`config.mk`:
```
export PLATFORM = asap7
export DESIGN_NAME = key_code_encoder
export DESIGN_NICKNAME = d
export VERILOG_FILES = /design/src/rtl/key_code_encoder_pkg.sv /design/src/rtl/key_code_encoder_debounce.sv /design/src/rtl/key_code_encoder.sv
export SDC_FILE = /design/constraint.sdc
export NUM_CORES = 1
export LEC_CHECK = 0
export BUFFER_PORTS_ARGS = -buffer_cell BUFx2_ASAP7_75t_R
export CORE_ASPECT_RATIO = 1.1
export CORE_MARGIN = 3
export CORE_UTILIZATION = 64
export CORNER = BC
export DETAILED_ROUTE_END_ITERATION = 10
export HOLD_SLACK_MARGIN = 15.0
export PLACE_DENSITY = 0.85
export SETUP_SLACK_MARGIN = 40.0
export SLEW_MARGIN = 20
export SYNTH_ARGS = -nofsm -noshare
export SYNTH_HDL_FRONTEND = slang
export SYNTH_SLANG_ARGS = --single-unit
export TNS_END_PERCENT = 5
```
`constraint.sdc`:
```
# times in ps, capacitances in fF
create_clock -name CLOCK_50 -period 691 [get_ports CLOCK_50]
set_clock_uncertainty 10 [all_clocks]
set_input_delay 138.2 -clock CLOCK_50 [delete_from_list [all_inputs] [get_ports CLOCK_50]]
set_output_delay 138.2 -clock CLOCK_50 [all_outputs]
set_load 0.5 [all_outputs]
```
`src/rtl/key_code_encoder_pkg.sv`:
```
// key_code_encoder_pkg
//   Shared constants and types for the pushbutton code encoder.
//   - Key index constants (which KEY bit performs which edit).
//   - Width of the held code.
//   - pick_winner(): resolves coincident press events by fixed priority
//     CLR > INC > DEC > LOAD.
package key_code_encoder_pkg;

  localparam int CODE_WIDTH = 3;
  localparam int NUM_KEYS   = 4;

  typedef logic [1:0] key_idx_t;

  localparam key_idx_t KEY_INC  = 2'd0;
  localparam key_idx_t KEY_DEC  = 2'd1;
  localparam key_idx_t KEY_CLR  = 2'd2;
  localparam key_idx_t KEY_LOAD = 2'd3;

  typedef struct packed {
    logic     valid;
    key_idx_t idx;
  } winner_t;

  // Highest-priority pending event; lower-priority ones are simply dropped.
  function automatic winner_t pick_winner(input logic [NUM_KEYS-1:0] evt);
    winner_t w;
    w.valid = |evt;
    if (evt[KEY_CLR]) begin
      w.idx = KEY_CLR;
    end else if (evt[KEY_INC]) begin
      w.idx = KEY_INC;
    end else if (evt[KEY_DEC]) begin
      w.idx = KEY_DEC;
    end else if (evt[KEY_LOAD]) begin
      w.idx = KEY_LOAD;
    end else begin
      w.idx = KEY_INC;
    end
    return w;
  endfunction

endpackage

```
`src/rtl/key_code_encoder_debounce.sv`:
```
// key_debounce
//   Two-flop synchroniser plus counter-based debouncer for one active-low
//   pushbutton. The stable level only follows the synchronised sample after
//   DEBOUNCE_CYCLES consecutive differing samples; any matching sample
//   restarts the count.
// Ports:
//   clk_i          system clock
//   rst_i          asynchronous active-high reset
//   key_n_i        raw pushbutton, active-low, asynchronous to clk_i
//   stable_o       debounced level (1 = released, 0 = pressed)
//   pressed_evt_o  one-cycle pulse after the stable level goes released->pressed
module key_debounce #(
  parameter int DEBOUNCE_CYCLES = 500000
) (
  input  logic clk_i,
  input  logic rst_i,
  input  logic key_n_i,
  output logic stable_o,
  output logic pressed_evt_o
);

  localparam int              CNT_W    = $clog2(DEBOUNCE_CYCLES + 1);
  localparam logic [CNT_W-1:0] CNT_LAST = CNT_W'(DEBOUNCE_CYCLES - 1);
  localparam logic [CNT_W-1:0] CNT_ONE  = CNT_W'(1);

  logic             sync1_q, sync2_q;
  logic             stable_q, stable_d;
  logic             evt_q, evt_d;
  logic [CNT_W-1:0] cnt_q, cnt_d;

  // Debounce next-state: count disagreements, adopt the sample on the last one.
  always_comb begin
    cnt_d    = cnt_q;
    stable_d = stable_q;
    evt_d    = 1'b0;
    if (sync2_q == stable_q) begin
      cnt_d = '0;
    end else if (cnt_q >= CNT_LAST) begin
      stable_d = sync2_q;
      cnt_d    = '0;
      // Only the released->pressed transition is an event.
      evt_d    = ~sync2_q;
    end else begin
      cnt_d = cnt_q + CNT_ONE;
    end
  end

  // Synchroniser, counter, stable level and event registers.
  always_ff @(posedge clk_i or posedge rst_i) begin
    if (rst_i) begin
      sync1_q  <= 1'b1;
      sync2_q  <= 1'b1;
      stable_q <= 1'b1;
      cnt_q    <= '0;
      evt_q    <= 1'b0;
    end else begin
      sync1_q  <= key_n_i;
      sync2_q  <= sync1_q;
      stable_q <= stable_d;
      cnt_q    <= cnt_d;
      evt_q    <= evt_d;
    end
  end

  assign stable_o      = stable_q;
  assign pressed_evt_o = evt_q;

endmodule

```
`src/rtl/key_code_encoder.sv`:
```
// key_code_encoder
//   Debounces the four board pushbuttons and turns each debounced press into
//   an edit of a held code that feeds the 7-segment decoder:
//   KEY[0] increment, KEY[1] decrement, KEY[2] clear, KEY[3] load from SW.
// Ports:
//   CLOCK_50  system clock (rising edge)
//   RESET     asynchronous active-high reset
//   KEY[3:0]  raw pushbuttons, active-low, asynchronous
//   SW[2:0]   load value, sampled on a KEY[3] event
//   code      held code
//   press     one-cycle strobe when code was updated by a key action
//   key_id    index of the key behind the last press, held until the next
module key_code_encoder
  import key_code_encoder_pkg::*;
#(
  parameter int DEBOUNCE_CYCLES = 500000,
  parameter int CODE_W          = CODE_WIDTH
) (
  input  logic              CLOCK_50,
  input  logic              RESET,
  input  logic [3:0]        KEY,
  input  logic [2:0]        SW,
  output logic [CODE_W-1:0] code,
  output logic              press,
  output logic [1:0]        key_id
);

  localparam logic [CODE_W-1:0] CODE_ONE = CODE_W'(1);

  logic [NUM_KEYS-1:0] evt_s;
  // Debounced levels are not used here; kept for other consumers.
  logic [NUM_KEYS-1:0] key_level_unused_s;
  winner_t             win_s;
  logic                accept_s;

  logic [CODE_W-1:0] code_q, code_d;
  logic              press_q, press_d;
  key_idx_t          key_id_q, key_id_d;

  genvar g;
  generate
    for (g = 0; g < NUM_KEYS; g++) begin : g_key
      key_debounce #(
        .DEBOUNCE_CYCLES(DEBOUNCE_CYCLES)
      ) u_debounce (
        .clk_i        (CLOCK_50),
        .rst_i        (RESET),
        .key_n_i      (KEY[g]),
        .stable_o     (key_level_unused_s[g]),
        .pressed_evt_o(evt_s[g])
      );
    end
  endgenerate

  // Priority select and code edit for the winning event.
  always_comb begin
    win_s    = pick_winner(evt_s);
    // An event arriving right after a strobe is dropped so press never
    // stays high for two consecutive cycles (only possible across keys).
    accept_s = win_s.valid & ~press_q;
    code_d   = code_q;
    key_id_d = key_id_q;
    press_d  = 1'b0;
    if (accept_s) begin
      press_d  = 1'b1;
      key_id_d = win_s.idx;
      case (win_s.idx)
        KEY_CLR:  code_d = '0;
        KEY_INC:  code_d = code_q + CODE_ONE;
        KEY_DEC:  code_d = code_q - CODE_ONE;
        KEY_LOAD: code_d = CODE_W'(SW);
        default:  code_d = code_q;
      endcase
    end else begin
      code_d = code_q;
    end
  end

  // Output registers.
  always_ff @(posedge CLOCK_50 or posedge RESET) begin
    if (RESET) begin
      code_q   <= '0;
      press_q  <= 1'b0;
      key_id_q <= KEY_INC;
    end else begin
      code_q   <= code_d;
      press_q  <= press_d;
      key_id_q <= key_id_d;
    end
  end

  assign code   = code_q;
  assign press  = press_q;
  assign key_id = key_id_q;

endmodule

```
==> reports/results.txt, run 1 <==
CTS Buffer Depth - 2
Initial DRT Pass Iterations - 4
fraction of final layout cells sized beyond drive strength 1 - 0.217
dominant cell type by area after synthesis - DFFASRHQNx1
Cell Area, Synth - 69.0 um^2
GP Congestion - 0.541
area delta synth->final - 11.3%
max-slew violations - 0
core area - 103 um^2
Area contributors post-synth - DFFASRHQNx1, AND3x1, NAND2x1
main flop type after synthesis - DFFASRHQNx1
Mean Syn Cell Area - 0.162 um^2
Crit-path slowest cell - DFFASRHQNx1
cts bufs inserted - 9
CTS Sinks - 98
Slew headroom - 0.412
Antenna Violating Nets Remaining - 0
CTS tree - done
crit path DAT - 139 ps
Congestion Overflow GR - 0
Post-Synthesis Cells - 426
CTS resizes - 0
count leader, synth - DFFASRHQNx1
Synth Register Bits - 98
status - completed
Synth Warn # - 1
drt via density - 6.86
leakage - 33.4 nW
clock slew at reported path FFs - 35 ps
Skew-Pair Late Insertion Delay - 51 ps
CP cell instances - INVx1, BUFx2
row count - 39
DR WL M4 - 92 um
Worst Hold Class - reg2reg
M2 wire length - 372 um
die area - 269 um^2
setup ws final - 404 ps
Async SR Flop Fraction - 1.00
Antenna diodes - 0
worst-margin pin slew - 188 ps
CP Launch Type - flip-flop
pin count of the biggest net entering global routing - 57
Vias - 4239
Post-Route WL - 1010 um
vias in the first global route - 3948
Post-CTS Repair Setup Buffers - 0
highest clock rate - 3.48 GHz
cts hold-fix bufs - 0
HPWL after DPL - 717 um
Wirelength per Cell - 1.64 um
crit end category - output pin
htree depth - 3
die width - 15.9 um
Synth cell types - 34
power per cell area - 3300 nW/um^2
RSZ-0062 raised after global routing - no
final setup TNS - 0 ps
Post-Place Setup Slack - 374 ps
max_cap viols - 0
I/O pins - 15
nets - 544
# DRC - 0
critical path type - reg2out
DR WL M3 - 527 um
GR Util All Layers - 0.0469
fillcell total - 535
Detailed Route Iter0 Violations - 85
initial core utilization - 0.667
input/output buffers - 14
Setup Viol. Count Final - 0
Synth top area share - 0.538
Max FO, Critical Path - 4
Tmin final - 287 ps
post-route total power - 0.000254 W
Die Y-Extent - 16.9 um
root buf cell - BUFx2
Tcrit/Tclk final - 0.416
share of the yosys chip area belonging to registers - 0.538
final hold vios - 0
first-pass GRT wire length - 1740 um
most common library cells after synthesis - DFFASRHQNx1, AND3x1, NAND2x1
Peak VDD IR - 0.00132 V
Data required, critical path - 543 ps
Layout Utilization - 0.743
Critical Path Max Stage Delay - 56 ps
-- final cells by class --
| class | instances | area, um^2 | area share |
|---|---|---|---|
| flip-flops and latches | 98 | 37.1 | 0.483 |
| multi-input cells | 292 | 29.8 | 0.387 |
| tie cells | 98 | 4.29 | 0.0558 |
| well taps | 78 | 2.27 | 0.0296 |
| repair buffers | 15 | 1.11 | 0.0144 |
| inverters | 21 | 0.933 | 0.0121 |
| clock buffers | 10 | 0.831 | 0.0108 |
| clock inverters | 6 | 0.496 | 0.00645 |
-- through the flow --
step	area, um^2	hold WS (ps)	instances
global route	76.9	21.2	618
finish	76.9	20.3	618
detailed placement	75.5	21.5	602
floorplan	73.3	20.8	523
global placement	75.5	20.9	602
CTS	76.9	20.7	618
-- layer usage --
metal / up-vias / share of wire / global-route usage
M2: 2392 / 0.37 / 0.106
M7: - / 0 / 0
M1: 1602 / - / -
M6: 0 / 0 / 0
M3: 225 / 0.52 / 0.0945
M5: 0 / 0.019 / 0.0123
M4: 20 / 0.091 / 0.0152
-- report_power, final --
part / internal, W / switching [W] / leakage [nW]
logic: 0.00000646 / 0.0000139 / 22.5
registers: 0.000126 / 0.00000363 / 9.98
clock network: 0.0000302 / 0.0000741 / 0.902
-- worst max-delay path, delay by kind of cell (launching register included) --
kind	cells	cell delay, ps
flip-flops	1	56
buffers and inverters	2	32
-- logic make-up after synthesis --
group	count (synthesis)	share of synthesized area
AOI/OAI and AO/OA	52	0.0870
and+or+nand+nor	217	0.291
other	1	0.000634
xor gates and xnor gates	23	0.0534
DFF	98	0.538
buffers and inverters	35	0.0300
-- worst paths after layout --
check | startpoint | to | slack [ps] | cells after the start
max | code[0] | code[0] | 404 | 2
min | g_key[0].u_debounce.sync1_q | g_key[0].u_debounce.sync2_q | 20 | 1
max reg2reg | g_key[3].u_debounce.cnt_q[0] | g_key[3].u_debounce.cnt_q[17] | 420 | 5
min reg2reg | g_key[0].u_debounce.sync1_q | g_key[0].u_debounce.sync2_q | 20 | 1
max in group asynchronous | RESET | g_key[1].u_debounce.stable_o | 421 | 3
min in group asynchronous | RESET | g_key[0].u_debounce.cnt_q[7] | 116 | 2
-- cell usage in the layout (no fill, tap or decap), types with 2 or more instances in the layout --
| master | instances |
|---|---|
| OR5x1 | 8 |
| NAND2x1 | 44 |
| AND4x1 | 7 |
| NOR2x1 | 8 |
| TIEHIx1 | 98 |
| INVx3 | 3 |
| AND3x1 | 58 |
| OA211x2 | 5 |
| BUFx2 | 23 |
| OR5x2 | 2 |
| OAI21x1 | 17 |
| INVx1 | 20 |
| XOR2x2 | 19 |
| INVx4 | 2 |
| AND3x2 | 2 |
| OR2x2 | 15 |
| AND2x2 | 22 |
| OR4x1 | 19 |
| OR2x4 | 3 |
| OR3x1 | 24 |
| AO221x1 | 2 |
| AO21x1 | 8 |
| DFFASRHQNx1 | 98 |
| XNOR2x2 | 4 |
| OA21x2 | 10 |
| AOI21x1 | 7 |
-- registers in the layout (all words and copies together), names as in the netlist --
signal	cells
g_key.u_debounce.sync2_q	4
code	3
key_id	2
press	1
g_key.u_debounce.pressed_evt_o	4
g_key.u_debounce.cnt_q	76
g_key.u_debounce.sync1_q	4
g_key.u_debounce.stable_o	4
(Power assumes the default switching activity.)
==> run 2, diff against run 1 <==
ABC_AREA = 1   (was not set)
CORE_UTILIZATION = 63   (was 64)
PLACE_DENSITY = 0.83   (was 0.85)
clock period = 270 ps   (was 691 ps; I/O delays follow)
==> reports/results.txt, run 2 <==
CTS Buffer Depth - 2 (unchanged)
max-slew violations - 0 (unchanged)
Peak VDD IR - 0.00463 V (+250%)
Vias - 4692 (+11%)
max_cap viols - 0 (unchanged)
CTS Sinks - 98 (unchanged)
first-pass GRT wire length - 2030 um (+17%)
hold endpoint - code[2]
Data required, critical path - 296 ps (-247 ps)
Mean Syn Cell Area - 0.150 um^2 (-7.3%)
input/output buffers - 14 (unchanged)
initial core utilization - 0.650 (-0.0171)
Synth Register Bits - 98 (unchanged)
Tcrit/Tclk final - 0.821
die area - 311 um^2 (+16%)
Most flops, register - g_key.u_debounce.cnt_q
Skew-Pair Late Insertion Delay - 49 ps (-3 ps)
Post-Layout Cell Count - 797 (+29%)
root buf cell - BUFx4
most common library cells after synthesis - DFFASRHQNx1, NOR2x1, INVx1
main flop type after synthesis - DFFASRHQNx1
clock slew at reported path FFs - 20 ps (-14 ps)
Reg2Reg Setup Slack - 48 ps (-371 ps)
Antenna Violating Nets Remaining - 0 (unchanged)
count leader, synth - DFFASRHQNx1
Slew headroom - 0.644 (+0.232)
fillcell total - 661 (+24%)
cts bufs inserted - 9 (unchanged)
area delta synth->final - 12.3%
critical path type - reg2reg
Post-Synthesis Cells - 566 (+33%)
htree depth - 3 (unchanged)
pin count of the biggest net entering global routing - 39 (-32%)
CP Launch Type - flip-flop
final setup TNS - 0 ps (unchanged)
worst-case reg-to-reg path depth - 8 (+3)
CTS tree - done
Area contributors post-synth - DFFASRHQNx1, NOR2x1, NAND2x1
Cell Area, Synth - 85.1 um^2 (+23%)
HPWL after DPL - 895 um (+25%)
Clock power frac - 0.427 (+0.016)
Synth top area share - 0.437 (-0.101)
Detailed Route Iter0 Violations - 100 (+18%)
Setup Viol. Count Final - 0 (unchanged)
reg2reg end - g_key[2].u_debounce.cnt_q[18]
Congestion Overflow GR - 0 (unchanged)
worst r2r src - g_key[2].u_debounce.cnt_q[11]
I/O pins - 15 (unchanged)
die width - 17.1 um (+7.4%)
Antenna diodes - 0 (unchanged)
GP Congestion - 0.517 (-4.5%)
nets - 715 (+31%)
Internal Power - 0.000482 W (+200%)
power per cell area - 7430 nW/um^2 (+130%)
post-route total power - 0.000710 W (+180%)
sequential share of power - 0.472 (-0.037)
Async SR Flop Fraction - 1.00 (unchanged)
switching pwr - 0.000228 W (+150%)
crit end category - flip-flop
crit path DAT - 248 ps (+109 ps)
Hold Crit Start - SW[2]
Worst Hold Class - in2reg
placed cell count - 764 (+27%)
Die Y-Extent - 18.2 um (+7.7%)
Tmin final - 222 ps
Synth Warn # - 1 (unchanged)
leakage - 44.7 nW (+34%)
Max FO, Critical Path - 9 (+5)
Wirelength per Cell - 1.46 um (-11%)
drt via density - 5.89 (-14%)
most frequent cells in the layout - DFFASRHQNx1, TIEHIx1, NOR2x1
Synth cell types - 31 (-8.8%)
switching share of power - 0.321 (-0.0396)
GR Util All Layers - 0.0481 (+0.00125)
status - completed
dominant cell type by area after synthesis - DFFASRHQNx1
row count - 44 (+13%)
final hold vios - 0 (unchanged)
worst-margin pin slew - 114 ps (-74.2 ps)
RSZ-0062 raised after global routing - yes
Initial DRT Pass Iterations - 4 (unchanged)
Post-Route WL - 1160 um (+15%)
vias in the first global route - 4684 (+19%)
# DRC - 0 (unchanged)
hold path cells - 4 (+3)
fraction of final layout cells sized beyond drive strength 1 - 0.245 (+0.0287)
number of flip-flops under the largest register name - 76 (unchanged)
highest clock rate - 4.51 GHz
logic gate share of total power - 0.101 (+0.021)
share of the yosys chip area belonging to registers - 0.437 (-0.101)
core area - 131 um^2 (+26%)
==> run 2: changes by cell type after synthesis, sizes merged, moves of 11 or more <==
cell	delta
XOR2	+11
INV	+68
AND3	-38
NOR2	+103
OR4	-17
NAND3	+22
OR2	-17
AOI21	+16
NAND2	+21
OR3	-23
==> run 2: power by group through the flow <==
stage / Clock, W / Combinational, W / Sequential, W
2_1_floorplan: 0 / 0.0000594 / 0.000345
3_3_place_gp: 0 / 0.0000637 / 0.000345
3_5_place_dp: 0 / 0.0000644 / 0.000346
4_1_cts: 0.000307 / 0.0000682 / 0.000335
5_1_grt: 0.000323 / 0.0000762 / 0.000335
6_report: 0.000303 / 0.0000718 / 0.000335
==> run 2: per-stage QoR <==
step                utilization  hold slack, ps  setup slack, ps  instance area, um^2
floorplan                     -            20.8             69.3                 89.3
global placement          0.706            21.5             54.6                 92.4
detailed placement        0.706            21.3             49.6                 92.4
CTS                       0.725            15.1             46.2                 94.9
global route              0.730            16.2             38.7                 95.5
finish                    0.730            17.9             48.3                 95.5
==> run 2: worst max-delay path by stage <==
stage,slack [ps],start,cells after the start,to
finish,48,g_key[2].u_debounce.cnt_q[11],8,g_key[2].u_debounce.cnt_q[18]
floorplan,69,RESET,1,g_key[0].u_debounce.stable_o
global route,39,g_key[2].u_debounce.cnt_q[11],8,g_key[2].u_debounce.cnt_q[18]
detailed placement,50,g_key[3].u_debounce.cnt_q[0],8,g_key[3].u_debounce.cnt_q[13]
CTS,46,g_key[3].u_debounce.cnt_q[0],8,g_key[3].u_debounce.cnt_q[18]
global placement,55,g_key[2].u_debounce.cnt_q[11],8,g_key[2].u_debounce.cnt_q[18]
==> run 2: final cells by class <==
type,count,area [um^2],area share
multi-input combinational,372,42.9,0.449
timing repair buffer,38,3.03,0.0318
sequential,98,37.1,0.389
tie,98,4.29,0.0449
inverter,89,3.99,0.0418
tap,88,2.57,0.0269
clock inverter,2,0.146,0.00153
clock buffer,12,1.40,0.0147
==> run 2: worst max-delay path: stages, from the launching register on <==
cell         delay (ps)
DFFASRHQNx1          55
NAND2x1              20
INVx1                 9
NAND2x1              13
NOR2x2               13
AOI21x1              23
NAND3x2              21
BUFx3                29
AOI21x1              12
==> run 2: timing repair <==
| item | 4_1_cts | 5_1_grt |
|---|---|---|
| resized for setup | 0 | 0 |
| hold endpoints to repair | 5 | 2 |
| setup buffers | 0 | 5 |
| hold buffers | 12 | 2 |
| endpoints found under the setup margin | 0 | 5 |
==> run 2: cell families (layout without fill, tap and decap cells) <==
logic type / count (synthesis) / in the layout / synth area share
AOI/OAI and AO/OA: 65 / 65 / 0.0843
DFF: 98 / 98 / 0.437
buffers and inverters: 95 / 141 / 0.0581
and+or+nand+nor: 263 / 263 / 0.337
xor gates and xnor gates: 44 / 44 / 0.0830
other: 1 / 98 / 0.000514
==> run 2: per-layer routing <==
| metal | GRT usage | wire (um) | up-vias |
|---|---|---|---|
| M3 | 0.103 | 624 | 156 |
| M2 | 0.103 | 443 | 2612 |
| M6 | 0 | 0 | 0 |
| M1 | - | - | 1910 |
| M7 | 0 | 0 | - |
| M4 | 0.0141 | 76 | 14 |
| M5 | 0.0123 | 18 | 0 |
==> run 3, diff against run 2 <==
clock period = 230 ps   (was 270 ps; I/O delays follow)
==> reports/results.txt, run 3 (synthesized netlist as in run 2, its figures left out) <==
drt via density - 5.91 (+0.47%)
Skew-Pair Late Insertion Delay - 50 ps (about the same)
Vias - 4998 (+6.5%)
critical path type - reg2reg
Crit path buffers/inverters - 2 (unchanged)
RSZ-0062 raised after global routing - yes
# DRC - 0 (unchanged)
number of flip-flops under the largest register name - 76 (unchanged)
pin count of the biggest net entering global routing - 54 (+38%)
nets - 761 (+6.4%)
Slew headroom - 0.587 (-0.0569)
Worst Hold Class - in2reg
switching share of power - 0.335 (+0.0140)
CTS tree - done
Congestion Overflow GR - 0 (unchanged)
fillcell total - 619 (-6.4%)
CTS Sinks - 98 (unchanged)
Data required, critical path - 256 ps (-40 ps)
final setup TNS - 0 ps (unchanged)
switching pwr - 0.000290 W (+27%)
Post-Place Setup Slack - 17.6 ps (-31.9 ps)
Internal Power - 0.000575 W (+19%)
Most flops, register - g_key.u_debounce.cnt_q
hold endpoint - g_key[1].u_debounce.sync1_q
input/output buffers - 14 (unchanged)
HPWL after DPL - 922 um (+3.0%)
Tcrit/Tclk final - 0.900 (+0.0791)
Max FO, Critical Path - 5 (-4)
Reg2Reg Setup Slack - 23 ps (-25 ps)
htree depth - 3 (unchanged)
most frequent cells in the layout - DFFASRHQNx1, TIEHIx1, NOR2x1
status - completed
highest clock rate - 4.83 GHz (+7.1%)
CP cell instances - NOR2x2, BUFx6f, NAND2x2, NOR2x2, NOR2x1, OAI21x1, NOR2x2, BUFx6f, AND3x4
reg2reg end - g_key[3].u_debounce.cnt_q[8]
crit end category - flip-flop
area delta synth->final - 18.1%
Post-Route WL - 1260 um (+8.6%)
clock slew at reported path FFs - 22 ps (+2 ps)
Antenna Violating Nets Remaining - 0 (unchanged)
cts bufs inserted - 9 (unchanged)
Initial DRT Pass Iterations - 4 (unchanged)
die width - 17.1 um (unchanged)
Peak VDD IR - 0.00458 V (-1.1%)
most frequent CP cell - NOR2x2
worst-margin pin slew - 132 ps (+18.2 ps)
vias in the first global route - 4852 (+3.6%)
final hold vios - 0 (unchanged)
worst-case reg-to-reg path depth - 9 (+1)
CP Launch Type - flip-flop
CTS Buffer Depth - 2 (unchanged)
first-pass GRT wire length - 2120 um (+4.7%)
Antenna diodes - 0 (unchanged)
setup ws final - 23.0 ps (-25.4 ps)
placed cell count - 771 (+0.92%)
Clock power frac - 0.438 (+0.011)
Detailed Route Iter0 Violations - 110 (+10%)
initial core utilization - 0.650 (unchanged)
I/O pins - 15 (unchanged)
fraction of final layout cells sized beyond drive strength 1 - 0.300 (+0.0545)
Critical Path Max Stage Delay - 55 ps (about the same)
GR Util All Layers - 0.0504 (+0.00231)
GP Congestion - 0.519 (+0.43%)
die area - 311 um^2 (unchanged)
power per cell area - 8620 nW/um^2 (+16%)
worst r2r src - g_key[3].u_debounce.cnt_q[0]
tightest hold margin - 18.5 ps (+0.617 ps)
sequential share of power - 0.454 (-0.018)
hold path cells - 4 (unchanged)
Wirelength per Cell - 1.49 um (+2.4%)
CP top delay family - simple AND/OR/NAND/NOR gates
Hold Crit Start - KEY[1]
Setup Viol. Count Final - 0 (unchanged)
Tmin final - 207 ps (-14.6 ps)
crit path DAT - 233 ps (-14 ps)
Post-Layout Cell Count - 845 (+6.0%)
Crit-path slowest cell - DFFASRHQNx1
logic gate share of total power - 0.108 (+0.007)
Die Y-Extent - 18.2 um (unchanged)
max-slew violations - 0 (unchanged)
core area - 131 um^2 (unchanged)
leakage - 51.0 nW (+14%)
max_cap viols - 0 (unchanged)
row count - 44 (unchanged)
root buf cell - BUFx4
==> run 3: power by group through the flow <==
stage               Combinational (W)  Sequential [W]  Clock, W
floorplan                   0.0000698        0.000405         0
global placement            0.0000771        0.000406         0
detailed placement          0.0000779        0.000406         0
CTS                         0.0000885        0.000393  0.000385
global route                0.0000989        0.000393  0.000404
finish                      0.0000936        0.000393  0.000379
==> run 3: how the worst max path moves through the flow <==
stage / end / slack (ps) / start / cells past startpoint
6_report: g_key[3].u_debounce.cnt_q[8] / 23 / g_key[3].u_debounce.cnt_q[0] / 9
5_1_grt: g_key[3].u_debounce.cnt_q[7] / 19 / g_key[3].u_debounce.cnt_q[0] / 9
4_1_cts: g_key[3].u_debounce.cnt_q[15] / 19 / g_key[3].u_debounce.cnt_q[2] / 7
3_5_place_dp: g_key[3].u_debounce.cnt_q[6] / 18 / g_key[3].u_debounce.cnt_q[0] / 8
3_3_place_gp: g_key[3].u_debounce.cnt_q[8] / 23 / g_key[3].u_debounce.cnt_q[0] / 8
2_1_floorplan: g_key[3].u_debounce.cnt_q[15] / 30 / g_key[3].u_debounce.cnt_q[4] / 7
==> run 3: metrics by stage <==
step	instance area, um^2	power (W)	utilization
global route	100	0.000896	0.767
floorplan	89.5	0.000475	-
detailed placement	93.3	0.000484	0.713
finish	100	0.000866	0.767
CTS	97.4	0.000867	0.744
global placement	93.3	0.000483	0.713
==> run 3: layout make-up <==
| class | instances | area (um^2) | area share |
|---|---|---|---|
| multi-input combinational | 372 | 43.4 | 0.432 |
| clock inverter | 5 | 0.423 | 0.00421 |
| tap | 88 | 2.57 | 0.0255 |
| inverter | 89 | 4.01 | 0.0399 |
| clock buffer | 11 | 1.33 | 0.0132 |
| timing repair buffer | 84 | 7.32 | 0.0729 |
| tie | 98 | 4.29 | 0.0427 |
| sequential | 98 | 37.1 | 0.370 |
==> run 3: timing repair <==
action | 4_1_cts | 5_1_grt
setup buffers | 10 | 30
gates resized for setup | 0 | 4
setup endpoints to repair | 62 | 82
cloned | 1 | 1
endpoints found under the hold margin | 30 | 0
pin swaps | 7 | 20
hold buffers | 16 | 0
==> run 3: worst reg2reg max path, delay by kind of cell (launching register included) <==
| family | cells | stage delay (ps) |
|---|---|---|
| AOI/OAI and AO/OA | 1 | 12 |
| buffers and inverters | 2 | 35 |
| DFF | 1 | 55 |
| and+or+nand+nor | 6 | 83 |
==> run 3: per-layer routing <==
metal / track usage / vias up / wire length, um
M1: - / 2003 / -
M2: 0.104 / 2817 / 451
M3: 0.112 / 162 / 708
M4: 0.0121 / 16 / 83
M5: 0.0143 / 0 / 20
M6: 0 / 0 / 0
M7: 0 / - / 0
